$ cat src/rtl/multi_cycle_control_if.sv
// Control-unit bundle: instruction fields and flags in, datapath controls and status out.
interface multi_cycle_control_if #(
    parameter int unsigned CNT_W = 32
);
    logic [5:0]       op;
    logic [5:0]       func;
    logic             zero;
    logic             step;
    logic             Pcwre;
    logic             IRwre;
    logic             Regwre;
    logic             Memwre;
    logic             Memread;
    logic             ALUsrc;
    logic             RegDst;
    logic             MemtoReg;
    logic [1:0]       PCSrc;
    logic [4:0]       ALUOp;
    logic [2:0]       state;
    logic             retire;
    logic [CNT_W-1:0] retired;
    logic             illegal;
    logic             halted;

    modport master (
        output op, func, zero, step,
        input  Pcwre, IRwre, Regwre, Memwre, Memread, ALUsrc, RegDst, MemtoReg,
        input  PCSrc, ALUOp, state, retire, retired, illegal, halted
    );

    modport slave (
        input  op, func, zero, step,
        output Pcwre, IRwre, Regwre, Memwre, Memread, ALUsrc, RegDst, MemtoReg,
        output PCSrc, ALUOp, state, retire, retired, illegal, halted
    );
endinterface

$ cat src/rtl/multi_cycle_control.sv
// Multi-cycle MIPS-style control FSM with retired-instruction counter.
// Optional macro STEP_MODE_EN makes IF wait for a step request.
module multi_cycle_control #(
    parameter int unsigned CNT_W = 32
) (
    input logic                  clk,
    input logic                  reset,
    multi_cycle_control_if.slave bus
);

    typedef enum logic [2:0] {
        StIf   = 3'd0,
        StId   = 3'd1,
        StExe  = 3'd2,
        StMem  = 3'd3,
        StWb   = 3'd4,
        StHalt = 3'd7
    } state_e;

    typedef enum logic [3:0] {
        InsAdd, InsSub, InsAnd, InsOr, InsSlt, InsSll,
        InsAddi, InsOri, InsLw, InsSw, InsBeq, InsJ, InsHalt, InsIll
    } ins_e;

    function automatic ins_e decode(input logic [5:0] o, input logic [5:0] f);
        ins_e r;
        r = InsIll;
        case (o)
            6'b000000: begin
                case (f)
                    6'b100000: r = InsAdd;
                    6'b100010: r = InsSub;
                    6'b100100: r = InsAnd;
                    6'b100101: r = InsOr;
                    6'b101010: r = InsSlt;
                    6'b000000: r = InsSll;
                    default:   r = InsIll;
                endcase
            end
            6'b001000: r = InsAddi;
            6'b001101: r = InsOri;
            6'b100011: r = InsLw;
            6'b101011: r = InsSw;
            6'b000100: r = InsBeq;
            6'b000010: r = InsJ;
            6'b111111: r = InsHalt;
            default:   r = InsIll;
        endcase
        return r;
    endfunction

    function automatic logic [4:0] alu_of(input ins_e i);
        logic [4:0] a;
        case (i)
            InsSub, InsBeq: a = 5'd1;
            InsAnd:         a = 5'd2;
            InsOr, InsOri:  a = 5'd3;
            InsSlt:         a = 5'd4;
            InsSll:         a = 5'd5;
            default:        a = 5'd0;
        endcase
        return a;
    endfunction

    state_e           state_q, state_d;
    logic [5:0]       op_q, func_q;
    logic [CNT_W-1:0] retired_q;
    ins_e             ins_id, ins_q;
    logic             is_r_q;

    logic       pcwre, irwre, regwre, memwre, memread, alusrc, regdst, memtoreg;
    logic       retire, illegal, halted;
    logic [1:0] pcsrc;
    logic [4:0] aluop;

    // ID decodes the live fields it is about to latch; later states see only the copy.
    assign ins_id = decode(bus.op, bus.func);
    assign ins_q  = decode(op_q, func_q);
    assign is_r_q = (op_q == 6'b000000);

    always_comb begin
        state_d  = state_q;
        pcwre    = 1'b0;
        irwre    = 1'b0;
        regwre   = 1'b0;
        memwre   = 1'b0;
        memread  = 1'b0;
        alusrc   = 1'b0;
        regdst   = 1'b0;
        memtoreg = 1'b0;
        pcsrc    = 2'b00;
        aluop    = 5'd0;
        retire   = 1'b0;
        illegal  = 1'b0;
        halted   = 1'b0;
        case (state_q)
            StIf: begin
`ifdef STEP_MODE_EN
                if (bus.step) begin
                    irwre   = 1'b1;
                    pcwre   = 1'b1;
                    state_d = StId;
                end
`else
                irwre   = 1'b1;
                pcwre   = 1'b1;
                state_d = StId;
`endif
            end
            StId: begin
                case (ins_id)
                    InsJ: begin
                        pcwre   = 1'b1;
                        pcsrc   = 2'b10;
                        retire  = 1'b1;
                        state_d = StIf;
                    end
                    InsHalt: begin
                        retire  = 1'b1;
                        state_d = StHalt;
                    end
                    InsIll: begin
                        illegal = 1'b1;
                        state_d = StIf;
                    end
                    default: state_d = StExe;
                endcase
            end
            StExe: begin
                aluop  = alu_of(ins_q);
                alusrc = (ins_q == InsAddi) || (ins_q == InsOri) ||
                         (ins_q == InsLw)   || (ins_q == InsSw);
                if (ins_q == InsBeq) begin
                    pcwre   = bus.zero;
                    pcsrc   = 2'b01;
                    retire  = 1'b1;
                    state_d = StIf;
                end else if ((ins_q == InsLw) || (ins_q == InsSw)) begin
                    state_d = StMem;
                end else begin
                    state_d = StWb;
                end
            end
            StMem: begin
                if (ins_q == InsLw) begin
                    memread = 1'b1;
                    state_d = StWb;
                end else begin
                    memwre  = (ins_q == InsSw);
                    retire  = (ins_q == InsSw);
                    state_d = StIf;
                end
            end
            StWb: begin
                regwre   = 1'b1;
                regdst   = is_r_q;
                memtoreg = (ins_q == InsLw);
                retire   = 1'b1;
                state_d  = StIf;
            end
            StHalt: halted = 1'b1;
            default: state_d = StIf;
        endcase
        // Reset masks every side effect so an abandoned instruction leaves no trace.
        if (reset) begin
            pcwre   = 1'b0;
            irwre   = 1'b0;
            regwre  = 1'b0;
            memwre  = 1'b0;
            memread = 1'b0;
            retire  = 1'b0;
            illegal = 1'b0;
        end
    end

    always_ff @(posedge clk) begin
        if (reset) begin
            state_q   <= StIf;
            op_q      <= 6'd0;
            func_q    <= 6'd0;
            retired_q <= '0;
        end else begin
            state_q <= state_d;
            if (state_q == StId) begin
                op_q   <= bus.op;
                func_q <= bus.func;
            end
            if (retire) retired_q <= retired_q + 1'b1;
        end
    end

`ifndef STEP_MODE_EN
    logic unused_step;
    assign unused_step = bus.step;
`endif

    assign bus.Pcwre    = pcwre;
    assign bus.IRwre    = irwre;
    assign bus.Regwre   = regwre;
    assign bus.Memwre   = memwre;
    assign bus.Memread  = memread;
    assign bus.ALUsrc   = alusrc;
    assign bus.RegDst   = regdst;
    assign bus.MemtoReg = memtoreg;
    assign bus.PCSrc    = pcsrc;
    assign bus.ALUOp    = aluop;
    assign bus.state    = state_q;
    assign bus.retire   = retire;
    assign bus.retired  = retired_q;
    assign bus.illegal  = illegal;
    assign bus.halted   = halted;

endmodule

$ cat src/flat_wrapper.sv
// flat-port wrapper written by rule: the top's interface ports become plain ports
module multi_cycle_control_flat 
#(
    parameter int unsigned CNT_W = 32
)
  (clk, reset, bus_op, bus_func, bus_zero, bus_step, bus_Pcwre, bus_IRwre, bus_Regwre, bus_Memwre, bus_Memread, bus_ALUsrc, bus_RegDst, bus_MemtoReg, bus_PCSrc, bus_ALUOp, bus_state, bus_retire, bus_retired, bus_illegal, bus_halted);
  multi_cycle_control_if #(.CNT_W(CNT_W)) bus_i ();
  input logic clk;
  input logic reset;
  input wire logic [$bits(bus_i.op)-1:0] bus_op;
  input wire logic [$bits(bus_i.func)-1:0] bus_func;
  input wire logic [$bits(bus_i.zero)-1:0] bus_zero;
  input wire logic [$bits(bus_i.step)-1:0] bus_step;
  output wire logic [$bits(bus_i.Pcwre)-1:0] bus_Pcwre;
  output wire logic [$bits(bus_i.IRwre)-1:0] bus_IRwre;
  output wire logic [$bits(bus_i.Regwre)-1:0] bus_Regwre;
  output wire logic [$bits(bus_i.Memwre)-1:0] bus_Memwre;
  output wire logic [$bits(bus_i.Memread)-1:0] bus_Memread;
  output wire logic [$bits(bus_i.ALUsrc)-1:0] bus_ALUsrc;
  output wire logic [$bits(bus_i.RegDst)-1:0] bus_RegDst;
  output wire logic [$bits(bus_i.MemtoReg)-1:0] bus_MemtoReg;
  output wire logic [$bits(bus_i.PCSrc)-1:0] bus_PCSrc;
  output wire logic [$bits(bus_i.ALUOp)-1:0] bus_ALUOp;
  output wire logic [$bits(bus_i.state)-1:0] bus_state;
  output wire logic [$bits(bus_i.retire)-1:0] bus_retire;
  output wire logic [$bits(bus_i.retired)-1:0] bus_retired;
  output wire logic [$bits(bus_i.illegal)-1:0] bus_illegal;
  output wire logic [$bits(bus_i.halted)-1:0] bus_halted;
  assign bus_i.op = bus_op;
  assign bus_i.func = bus_func;
  assign bus_i.zero = bus_zero;
  assign bus_i.step = bus_step;
  assign bus_Pcwre = bus_i.Pcwre;
  assign bus_IRwre = bus_i.IRwre;
  assign bus_Regwre = bus_i.Regwre;
  assign bus_Memwre = bus_i.Memwre;
  assign bus_Memread = bus_i.Memread;
  assign bus_ALUsrc = bus_i.ALUsrc;
  assign bus_RegDst = bus_i.RegDst;
  assign bus_MemtoReg = bus_i.MemtoReg;
  assign bus_PCSrc = bus_i.PCSrc;
  assign bus_ALUOp = bus_i.ALUOp;
  assign bus_state = bus_i.state;
  assign bus_retire = bus_i.retire;
  assign bus_retired = bus_i.retired;
  assign bus_illegal = bus_i.illegal;
  assign bus_halted = bus_i.halted;
  multi_cycle_control #(.CNT_W(CNT_W)) u_core (.clk(clk), .reset(reset), .bus(bus_i));
endmodule
$ cat config.mk
export PLATFORM = ihp-sg13g2
export DESIGN_NAME = multi_cycle_control_flat
export DESIGN_NICKNAME = d
export VERILOG_FILES = /design/src/rtl/multi_cycle_control_if.sv /design/src/rtl/multi_cycle_control.sv /design/src/flat_wrapper.sv
export SDC_FILE = /design/constraint.sdc
export NUM_CORES = 1
export LEC_CHECK = 0
export ABC_AREA = 0
export BUFFER_PORTS_ARGS = -buffer_cell sg13g2_buf_2
export CAP_MARGIN = 25
export CELL_PAD_IN_SITES_DETAIL_PLACEMENT = 0
export CELL_PAD_IN_SITES_GLOBAL_PLACEMENT = 1
export CORE_ASPECT_RATIO = 0.6
export CORE_MARGIN = 20
export CORE_UTILIZATION = 39
export DETAILED_ROUTE_END_ITERATION = 8
export GPL_TIMING_DRIVEN = 0
export PLACE_DENSITY_LB_ADDON = 0.2
export SLEW_MARGIN = 25
export SYNTH_ARGS = -nofsm -noshare
export SYNTH_HDL_FRONTEND = slang
export SYNTH_SLANG_ARGS = --single-unit
export TNS_END_PERCENT = 20
$ cat constraint.sdc
create_clock -name clk -period 1.3 [get_ports clk]
set_input_delay 0.13 -clock clk [delete_from_list [all_inputs] [get_ports clk]]
set_output_delay 0.13 -clock clk [all_outputs]
set_load 0.01 [all_outputs]
-- After elaboration in Yosys (flattened, before gate mapping)
Index checks and enable logic that the tools add are counted.
W data, S select, Z words.
- output and inout port bits: 53
- register bits: 47
- logic and storage cells: 99
- eq/ne operators: 42
- multiplexer cells: 39
- reduce and logical (&&, ||, !) cells: 13
- add/subtract/negate cells: 1
- operators by type and width (cell ; count):
    $eq A6 B6 Y1 const B ; 16
    $pmux W4 S8 ; 2
    $pmux W4 S6 ; 2
    $add A32 B1 Y32 const B ; 1
    $pmux W3 S5 ; 2
    $eq A4 B4 Y1 const B ; 6
    $eq A6 B4 Y1 const B ; 4
    $logic_not A6 Y1 ; 4
    $mux W1 ; 24
    $eq A4 B3 Y1 const B ; 4
    $eq A6 B2 Y1 const B ; 2
    $eq A6 B3 Y1 const B ; 2
    $mux W3 ; 3
    $eq A4 B2 Y1 const B ; 2
    $reduce_or A2 Y1 ; 4
    $eq A3 B2 Y1 const B ; 2
    $eq A3 B3 Y1 const B ; 2
    $pmux W3 S2 ; 1
    $mux W5 ; 1
    $eq A4 B1 Y1 const B ; 1
    $logic_or A1 B1 Y1 ; 4
    $pmux W1 S4 ; 1
    $pmux W2 S2 ; 1
    $eq A3 B1 Y1 const B ; 1
    3 further kinds ; 3

-- Depth between registers and ports, before layout
Gate-level depths: netlist of run 1.
- depth after elaboration: 8
- depth in mapped cells: 9
- mapped depth without buffers: 6

-- Least setup slack after synthesis of run 1
OpenSTA, ideal clock, no wires.
- kind: reg2reg
- start: register u_core.retired_q[1] (netlist: u_core.bus.retired[1])
- end: register u_core.retired_q[13] (netlist: u_core.bus.retired[13])
- clock period less this slack: 1.353 ns
- slack: -0.053 ns
- arrival time: 1.235 ns
- required time: 1.182 ns
- path buffers: 0
- setup time: 0.118 ns
- stages on the path, launching flop included: 7
- cell sequence: dfrbpq_1 nand4_1 nor3_1 o21ai_1 o21ai_1 nand4_1 mux2_1
- word-level cells in the longest chain between the ends: 1
- ends and longest elaborated chain (element ; line ; RTL):
    start: declaration ; multi_cycle_control.sv:67 ; logic [CNT_W-1:0] retired_q;
    start signal: assignment ; multi_cycle_control.sv:188 ; if (retire) retired_q <= retired_q + 1'b1;
    $add A32 B1 Y32 ; multi_cycle_control.sv:188 ;
No other way between the ends.
A chain may end at the register's enable or synchronous reset.

-- Worst setup path in the final report of run 1
- start: register u_core.state_q[2] (netlist: u_core.bus.state[2])
- end: register u_core.retired_q[11] (netlist: u_core.bus.retired[11])
- word-level cells in the longest chain between the ends: 3
- ends and longest elaborated chain (element ; line ; RTL):
    start: declaration ; multi_cycle_control.sv:65 ; state_e state_q, state_d;
    start signal: assignment ; multi_cycle_control.sv:178 ; state_q <= StIf;
    start signal: assignment ; multi_cycle_control.sv:183 ; state_q <= state_d;
    $eq A3 B3 Y1, or another cell as far along ; multi_cycle_control.sv:96 ; case (state_q)
    $pmux W1 S4 (*) ; multi_cycle_control.sv:96 ;
    $mux W1 (*) ; multi_cycle_control.sv:165 ; if (reset) begin
Mark *: on every way between the ends. The rest lies on a longest branch, timed or not.

==> metrics.txt, run 1 <==
number of warnings printed during yosys synthesis 1; largest family of logic cells by synthesized area simple AND/OR/NAND/NOR gates; nets@finish 559; status complete, but fails checks; Compound-Gate Fraction of Synth Area 12.76%; DR pass1 iterations 4; gate count of the mapped netlist roughly 360; required time of the critical path about 1.4 ns; CTS tree built; final hold slack 0.1337 ns; Clock Pin Slew Worst Setup and Hold Paths roughly 0.030 ns; first-pass GRT wire length approximately 21000 um; CP Buf/Inv Count 4; number of max-fanout violations in the final report 0; post-layout utilization of the core between 50% and 60%; clock root buffer sg13g2_buf_8; Worst path max stage delay roughly 0.2 ns; Seq/Total Area, Yosys about 44%; DR DRC count 0; cell row count 23; final critical delay including setup and external delays 1.403 ns; clock buffer count from CTS 9; Layout Skew ~0.0049 ns; areal power density over the cells 434.6 nW/um^2; Final Max Tran Viols 0; routed vias/inst 5.507; total length of routed Metal4 wires ~160 um; type of the worst min-delay path in2reg; total global-route track usage under 10%; latest clock arrival within the worst-skew pair about 0.18 ns; count of inserted tapcells 0; maximum level of the CTS H-tree 3; fmax roughly 710 MHz; Metal2 Wirelength between 6000 and 7000 um; fraction of synthesized cell area in xor and xnor cells under 10%; Critical Path Start Type flop; ys flop type sg13g2_dfrbpq_1; number of inserted diodes 0; antenna-violating nets left 0; initial core utilization ~41%; element type at the critical path end flop; Longest Clk Path Bufs 2; post-DR wirelength/cell 24.36 um; critical path data arrival time about 1.5 ns; die area roughly 25000 um^2; failing checks setup timing; IO buf count 62; count of clock tree sinks 47; placeable core region 13020 um^2; worst setup path category reg2reg; static leakage between 300 and 400 nW; max-cap violation count 0; number of distinct library cell variants in the gate-level netlist after synthesis 31; number of primary I/O pins just under 70; share of layout cells above drive strength 1 about 27%; total wire length between 10000 and 15000 um; kind of cell with the highest combined delay on the critical path simple AND/OR/NAND/NOR gates; fin crit share 107.9%; DP HPWL roughly 10000 um; via count between 3000 and 4000; number of antenna violations at the first check in global routing 0; basic-gate share of the synthesized area counting and, or, nand and nor cells 32.51%; x dimension of the die 190.1 um; growth of design area from synthesis to finish 40.56%; Final Hold Vio Count 0; count of final setup violators 31; worst setup margin -0.1025 ns; largest net degree at the start of global routing 9; post-place setup slack -0.6676 ns; Worst VDD drop 0.007176 V; Post-Syn Area around 5300 um^2; number of global-route vias before repair between 3000 and 4000; Least-Margin Pin Slew 0.2339 ns; Detailed Route Iter0 Violations 130; floorplan die height 130.1 um; Remaining Overflow, GRT 0; multiplexer share of the synthesized area ~3.4%; final RePlAce weighted congestion 0.5114; Synth Register Bits between 40 and 50; cell-by-cell trace of the critical path buf_8 > nand2b_1 > buf_2 > nor4_2 > nand3b_1 > o21ai_1 > buf_2 > buf_2 > nand2_2 > mux2_1; RSZ-0062 raised after global routing true; Max FO, Critical Path 8; fill count 735; length of routed Metal3 wiring between 6000 and 7000 um; tightest slew margin relative to the limit roughly nine tenths; most frequent CP cell sg13g2_buf_2; Synth Area per Inst between 10 and 15 um^2; standard cell with the maximum stage delay on the critical path sg13g2_dfrbpq_1
-- path summary, 6_finish.rpt --
kind / start / end / slack (ns) / cells past startpoint
worst max-delay path: u_core.bus.state[2] / u_core.bus.retired[11] / -0.10 / 10
worst min register to register: u_core.func_q[0] / u_core.func_q[0] / 0.32 / 2
worst max register to register: u_core.bus.state[2] / u_core.bus.retired[11] / -0.10 / 10
worst min-delay path: bus_op[1] / u_core.op_q[1] / 0.13 / 3
-- registers in the layout, summed over array words and instances, names as in the netlist --
name / flops
u_core.bus.retired: 32
u_core.op_q: 6
u_core.func_q: 6
u_core.bus.state: 3
-- cell families (layout without fill, tap and decap cells) --
kind of cell    Yosys count  after routing
simple gates            186            186
compound gates           72             72
flops                    47             47
buf+inv                  34            174
xor+xnor                 10             10
mux                      10             10
other cells               2             49
-- tightest hold or removal path, cell delays in order --
cell and delay (ns):
sg13g2_buf_1 0.06, sg13g2_nand2_1 0.03, sg13g2_a21oi_1 0.05
-- per-layer routing --
metal | track usage [%] | share of wire (%) | up-vias
Metal5 | 0 | 0 | -
Metal2 | 16.85 | 50 | 1375
Metal4 | 0 | 1.2 | 0
Metal3 | 12.91 | 49 | 29
Metal1 | - | - | 1614
-- cell usage in the layout, fill, tap and decap left out, types with 11 or more instances in the layout --
cell / n
sg13g2_buf_2: 80
sg13g2_buf_1: 57
sg13g2_tiehi: 47
sg13g2_nand2_1: 41
sg13g2_dfrbpq_1: 33
sg13g2_nor2_1: 31
sg13g2_a21oi_1: 29
sg13g2_o21ai_1: 26
sg13g2_buf_8: 16
sg13g2_nor2b_1: 14
sg13g2_dfrbpq_2: 14
sg13g2_inv_1: 13
sg13g2_nand3_1: 13
sg13g2_or3_1: 11
-- power breakdown --
group          switching, mW  internal, mW
clock                  0.399         0.563
sequential            0.0143          1.99
combinational          0.153        0.0977
-- what timing repair did --
item | 4_1_cts | 5_1_grt
setup buffers | 51 | 3
hold buffers | 0 | 0
setup endpoints to repair | 48 | 52
pin swaps | 39 | 30
gates resized for setup | 64 | 26
endpoints found under the hold margin | 0 | 0
-- cells in the mapped netlist (3+ instances only) --
master,instances,share of area (%)
sg13g2_nand3b_1,10,2.4
sg13g2_nand2b_1,7,1.2
sg13g2_xnor2_1,9,2.5
sg13g2_and2_1,7,1.2
sg13g2_dfrbpq_1,47,44
sg13g2_or3_1,11,2.6
sg13g2_and3_1,3,0.72
sg13g2_nor3_1,14,2.4
sg13g2_nor2_1,34,4.7
sg13g2_nand4_1,10,2.1
sg13g2_o21ai_1,26,4.5
sg13g2_nor4_1,5,1.0
sg13g2_mux2_1,10,3.4
sg13g2_nor2b_1,15,2.6
sg13g2_nand3_1,13,2.2
sg13g2_and4_1,4,1.1
sg13g2_nand2_1,47,6.5
sg13g2_a22oi_1,5,1.0
sg13g2_inv_1,12,1.2
sg13g2_a21oi_1,39,6.7
sg13g2_buf_1,18,2.5
-- cell type report --
type / count / area (um^2) / area share, %
clock buffer: 15 / 255.8 / 3.451
inverter: 12 / 65.32 / 0.8811
timing repair buffer: 125 / 1261 / 17.01
tie: 49 / 355.6 / 4.797
buffer: 21 / 270.3 / 3.647
clock inverter: 1 / 5.443 / 0.07342
sequential: 47 / 2328 / 31.40
multi-input combinational: 278 / 2872 / 38.74
-- per-stage QoR --
step | std cells | power, mW | area [um^2] | TNS, ns
2_1_floorplan | 408 | 2.156 | 5621 | 0
3_3_place_gp | 470 | 2.224 | 6183 | -5.139
6_report | 548 | 3.222 | 7414 | -1.655
5_1_grt | 548 | 3.318 | 7414 | -5.255
3_5_place_dp | 487 | 2.237 | 6307 | -12.27
4_1_cts | 550 | 3.218 | 7290 | -1.897
Note: power is estimated with default switching activity, not from simulation.
==> run 2: changes to the inputs <==
- CORE_ASPECT_RATIO: 0.6 -> not set
- CORE_MARGIN: 20 -> not set
- GPL_TIMING_DRIVEN: 0 -> 1
==> run 2 against run 1 <==
  * The run still ends with setup timing unresolved
  * Die area fell by 7.5%
  * Routed wire length decreased by 10%
  * Flip-flop and latch count unchanged
  * Combinational power rose by 2%
  * Clock-buffer cell count stayed put
  * Non-clock buffer count up 16
  * Final area shrank 1.7%
  * Worst hold slack got worse by 0.056 ns
==> metrics.txt, run 2 (same netlist as run 1, synthesis figures left out) <==
status complete, but fails checks; failing checks setup timing; nets@finish 575 (+2.9%); internal power 2.396 mW (-9.7%); cell count after placement 532 (+9.2%); most frequent CP cell sg13g2_nand3b_1; summed negative setup slack over all endpoints -2.073 ns (-0.4187 ns); Final Max Tran Viols 0 (unchanged); total length of routed Metal4 wires 399 um (+160%); Worst path max stage delay 0.20 ns (about the same); CTS tree built; depth of the most critical reg-to-reg path 9 (-1); tightest slew margin relative to the limit 88.76% (-1.9 points); Post-Layout Cell Count 564 (+2.9%); final hold slack 0.07733 ns (-0.05642 ns); static leakage 391.2 nW (about the same); startpoint of the lowest-slack register-to-register path u_core.op_q[5]; length of routed Metal3 wiring 5142 um (-21%); number of inserted diodes 0 (unchanged); cell row count 30 (+30%); critical path data arrival time 1.52 ns (+0.05 ns); Metal2 Wirelength 6406 um (-3.8%); routed vias/inst 5.470 (-0.68%); floorplan die height 151.3 um (+16%); number of primary I/O pins 69 (unchanged); type of the worst min-delay path in2reg; register share of total power 68.5% (+6.2 points); DP HPWL 9183 um (-5.5%); post-route cell area 7290 um^2 (-1.7%); areal power density over the cells 400.1 nW/um^2 (-7.9%); fmax 709.7 MHz (-0.47%); fraction of power spent switching nets 17.83% (+0.25 points); clock root buffer sg13g2_buf_4; first-pass GRT wire length 18710 um (-11%); initial core utilization 40.21% (-0.30 points); final critical delay including setup and external delays 1.409 ns (+0.006562 ns); Remaining Overflow, GRT 0 (unchanged); worst setup margin -0.1091 ns (-0.006562 ns); Setup crit start u_core.op_q[5]; Max FO, Critical Path 8 (unchanged); Least-Margin Pin Slew 0.2818 ns (+0.04785 ns); Detailed Route Iter0 Violations 163 (+25%); Longest Clk Path Bufs 2 (unchanged); Final Hold Vio Count 0 (unchanged); Layout Skew 0.006825 ns (+0.001885 ns); DR pass1 iterations 6 (+2); final RePlAce weighted congestion 0.5006 (-2.1%); total global-route track usage 6.946% (-0.39 points); required time of the critical path 1.41 ns (+0.05 ns); switching pwr 0.5201 mW (-8.2%); Critical Path Start Type flop; post-layout utilization of the core 55.57% (-1.4 points); element type at the critical path end flop; largest net degree at the start of global routing 9 (unchanged); placeable core region 13120 um^2 (+0.75%); growth of design area from synthesis to finish 38.22%; maximum level of the CTS H-tree 3 (unchanged); top library cells by usage in the layout, fill and taps aside sg13g2_buf_2 (84), sg13g2_buf_1 (74), sg13g2_tiehi (47), sg13g2_nand2_1 (41), sg13g2_dfrbpq_1 (38); DR DRC count 0 (unchanged); max-cap violation count 0 (unchanged); total wire length 11950 um (-10%); count of clock tree sinks 47 (unchanged); clock network fraction of design power 22.7% (-7.2 points); die area 22890 um^2 (-7.5%); reg-to-reg critical path endpoint u_core.bus.retired[19]; count of inserted tapcells 0 (unchanged); RSZ-0062 raised after global routing true; IO buf count 65 (+4.8%); fin crit share 108.4% (+0.50 points); clock buffer count from CTS 9 (unchanged); post-DR wirelength/cell 21.18 um (-13%); number of global-route vias before repair 3053 (-5.4%); cell-by-cell trace of the critical path buf_2 > nand3b_1 > o21ai_1 > nand3b_1 > and2_2 > buf_4 > buf_8 > or3_1 > a21oi_2; latest clock arrival within the worst-skew pair 0.24 ns (+0.06 ns); x dimension of the die 151.3 um (-20%); Worst VDD drop 0.005628 V (-22%); standard cell with the maximum stage delay on the critical path sg13g2_dfrbpq_2; share of layout cells above drive strength 1 26.60% (-0.78 points); Worst Min Path Start bus_func[0]; count of final setup violators 34 (+9.7%); most common cell after layout, fill and taps aside sg13g2_buf_2; number of antenna violations at the first check in global routing 0 (unchanged); via count 3085 (+2.2%); capture point of the critical path u_core.bus.retired[19]; antenna-violating nets left 0 (unchanged); number of flip-flops under the largest register name 32 (unchanged); Clock Pin Slew Worst Setup and Hold Paths 0.05 ns (+0.02 ns); number of max-fanout violations in the final report 0 (unchanged); worst setup path category reg2reg; placement-stage cell area 6713 um^2 (+6.4%); R2R Setup Slk -0.11 ns (about the same); share of total power in combinational logic 8.8% (+1.0 points)
-- run 2: repair_timing --
item                       4_1_cts  5_1_grt
setup endpoints to repair       26       43
resized for setup               15       42
pin swaps                       11       25
hold buffers                     0        0
setup buffers                    5       11
-- run 2: stage by stage --
stage          power (mW)  setup WS (ns)
6_report            2.917        -0.1091
2_1_floorplan       2.156       0.002832
4_1_cts             2.910        -0.1092
3_3_place_gp        2.242       -0.03790
5_1_grt             3.022        -0.2139
3_5_place_dp        2.247       -0.07446
-- run 2: worst min-delay path by stage --
stage / to / slack (ns) / cells after the start
final: u_core.func_q[0] / 0.08 / 3
after global routing: u_core.func_q[4] / 0.05 / 3
after CTS: u_core.func_q[0] / 0.06 / 3
after detailed placement: u_core.func_q[0] / 0.31 / 2
after global placement: u_core.func_q[2] / 0.31 / 2
after floorplan: u_core.func_q[0] / 0.24 / 2
-- run 2: area by class of cell --
| cell class | count | area [um^2] |
|---|---|---|
| multi-input combinational | 278 | 2907 |
| clock inverter | 1 | 5.443 |
| timing repair buffer | 162 | 1464 |
| tie | 49 | 355.6 |
| inverter | 12 | 65.32 |
| sequential | 47 | 2319 |
| fill | 792 | 5828 |
| clock buffer | 15 | 174.2 |
-- run 2: worst max-delay path: cells and delay by family, from the launching register on --
kind	cells	cell delay (ns)
AOI/OAI and AO/OA	2	0.26
buffers and inverters	3	0.27
DFF	1	0.20
and+or+nand+nor	4	0.56
-- run 2: layer usage --
metal	vias to the layer above	track usage [%]	share of wire, %
Metal1	1641	-	-
Metal2	1377	17.91	54
Metal5	-	0	0
Metal4	0	0.1781	3.3
Metal3	67	10.61	43
-- run 2: power by group through the flow --
stage / Clock [mW] / Combinational [mW] / Sequential (mW)
after CTS: 0.680 / 0.233 / 2.00
after global routing: 0.740 / 0.284 / 2.00
after global placement: 0 / 0.218 / 2.02
after detailed placement: 0 / 0.222 / 2.03
final: 0.662 / 0.256 / 2.00
after floorplan: 0 / 0.134 / 2.02
==> run 3: changes to the inputs <==
- SKIP_LAST_GASP: not set -> 1
==> run 3 against run 2 <==
  * The flow still finishes with violations (setup timing)
  * Worst hold slack gained 0.0014 ns
  * Critical endpoint is now bus_Pcwre
  * Die area unchanged
  * Utilization is 1.1 points lower
  * Register-to-register slack improved by 0.05 ns
  * Power fell by 0.66%
  * Final area fell by 2.0%
  * Clock-buffer cell count unchanged
  * Largest cell class unchanged
  * Clock power barely moved
==> metrics.txt, run 3 (same netlist as run 1, synthesis figures left out) <==
placeable core region 13120 um^2 (unchanged); number of inserted diodes 0 (unchanged); static leakage 395.3 nW (+1.0%); growth of design area from synthesis to finish 35.47%; die area 22890 um^2 (unchanged); post-DR wirelength/cell 20.58 um (-2.8%); summed negative setup slack over all endpoints -0.9694 ns (+1.104 ns); fmax 719.2 MHz (+1.3%); count of inserted tapcells 0 (unchanged); total length of routed Metal4 wires 442 um (+11%); worst setup path category reg2out; top library cells by usage in the layout, fill and taps aside sg13g2_buf_1 (83), sg13g2_buf_2 (80), sg13g2_tiehi (47), sg13g2_nand2_1 (45), sg13g2_dfrbpq_1 (41); final critical delay including setup and external delays 1.390 ns (-0.01860 ns); count of clock tree sinks 47 (unchanged); latest clock arrival within the worst-skew pair 0.23 ns (about the same); Layout Skew 0.008052 ns (+0.001226 ns); total wire length 11650 um (-2.5%); switching pwr 0.5095 mW (-2.0%); critical path data arrival time 1.26 ns (-0.26 ns); clock buffer count from CTS 9 (unchanged); initial core utilization 40.21% (unchanged); largest net degree at the start of global routing 9 (unchanged); first-pass GRT wire length 18630 um (-0.42%); routed vias/inst 5.336 (-2.5%); number of antenna violations at the first check in global routing 0 (unchanged); maximum level of the CTS H-tree 3 (unchanged); max-cap violation count 0 (unchanged); Worst path max stage delay 0.22 ns (+0.02 ns); number of primary I/O pins 69 (unchanged); post-route cell area 7145 um^2 (-2.0%); post-place setup slack -0.07446 ns (unchanged); x dimension of the die 151.3 um (unchanged); cell row count 30 (unchanged); fraction of power spent switching nets 17.59% (-0.25 points); number of max-fanout violations in the final report 0 (unchanged); post-layout total power 2.897 mW (-0.66%); floorplan die height 151.3 um (unchanged); most common cell after layout, fill and taps aside sg13g2_buf_1; antenna-violating nets left 0 (unchanged); length of routed Metal3 wiring 5073 um (-1.3%); Clock Pin Slew Worst Setup and Hold Paths 0.05 ns (about the same); Metal2 Wirelength 6134 um (-4.2%); count of final setup violators 25 (-26%); most frequent CP cell sg13g2_buf_2; number of global-route vias before repair 3043 (-0.33%); via count 3020 (-2.1%); tightest slew margin relative to the limit 89.20% (+0.44 points); final RePlAce weighted congestion 0.5006 (unchanged); element type at the critical path end output port; Least-Margin Pin Slew 0.2708 ns (-0.01095 ns); Critical Path Start Type flop; Remaining Overflow, GRT 0 (unchanged); RSZ-0062 raised after global routing true; Max FO, Critical Path 2 (-6); Final Hold Vio Count 0 (unchanged); areal power density over the cells 405.5 nW/um^2 (+1.4%); CTS tree built; share of total power in combinational logic 8.3% (-0.5 points); cell count after placement 532 (unchanged); DR DRC count 0 (unchanged); DR pass1 iterations 4 (-2); final hold slack 0.07872 ns (+0.001387 ns); standard cell with the maximum stage delay on the critical path sg13g2_or4_1; number of flip-flops under the largest register name 32 (unchanged); fin crit share 107.0% (-1.4 points); Post-Layout Cell Count 566 (+0.35%); status complete, but fails checks; Longest Clk Path Bufs 2 (unchanged); register share of total power 68.9% (+0.4 points); post-layout utilization of the core 54.47% (-1.1 points); placement-stage cell area 6713 um^2 (unchanged); Worst VDD drop 0.004036 V (-28%); DP HPWL 9183 um (unchanged); worst setup margin -0.09046 ns (+0.01860 ns); clock network fraction of design power 22.7% (about the same); Final Max Tran Viols 0 (unchanged); share of layout cells above drive strength 1 21.02% (-5.6 points); failing checks setup timing; Detailed Route Iter0 Violations 143 (-12%); internal power 2.387 mW (-0.36%); cell-by-cell trace of the critical path or4_1 > buf_2 > nor3_2 > buf_1 > nand2_2 > a221oi_1 > buf_2; type of the worst min-delay path in2reg; total global-route track usage 6.924% (-0.021 points); clock root buffer sg13g2_buf_4; IO buf count 65 (unchanged); required time of the critical path 1.17 ns (-0.24 ns); nets@finish 577 (+0.35%)
-- run 3: final timing paths --
kind / startpoint / to / slack, ns / cells past startpoint
hold / removal: bus_func[0] / u_core.func_q[0] / 0.08 / 3
setup reg to reg: u_core.op_q[1] / u_core.bus.retired[19] / -0.06 / 9
hold reg to reg: u_core.func_q[0] / u_core.func_q[0] / 0.32 / 2
setup / recovery: u_core.op_q[1] / bus_Pcwre / -0.09 / 7
-- run 3: metal layers --
metal / global-route usage (%) / share of wire [%]
Metal2: 17.74 / 53
Metal3: 10.58 / 44
Metal4: 0.2969 / 3.8
Metal5: 0 / 0
-- run 3: critical path, delay by kind of cell, from the launching register on --
| family | cells | cell delay, ns |
|---|---|---|
| and+or+nand+nor | 3 | 0.38 |
| buffers and inverters | 3 | 0.32 |
| AOI/OAI and AO/OA | 1 | 0.13 |
| DFF | 1 | 0.19 |
-- run 3: area by class of cell --
class / instances / area, um^2
Timing Repair Buffer: 164 / 1444
Clock inverter: 1 / 5.443
Fill cell: 809 / 5973
Clock buffer: 15 / 174.2
Multi-Input combinational cell: 278 / 2787
Tie cell: 49 / 355.6
Inverter: 12 / 65.32
Sequential cell: 47 / 2313
-- run 3: power groups by stage --
stage | logic (mW) | clock network [mW] | registers (mW)
after floorplan | 0.134 | 0 | 2.02
after global placement | 0.218 | 0 | 2.02
after detailed placement | 0.222 | 0 | 2.03
after CTS | 0.232 | 0.680 | 2.00
after global routing | 0.271 | 0.740 | 2.00
final | 0.241 | 0.659 | 2.00
-- run 3: repair_timing --
action                                  in CTS  in global routing
pin swaps                                    6                 14
endpoints found under the setup margin      26                 44
hold buffers                                 0                  0
gates resized for setup                      9                 14
setup buffers                                5                 13
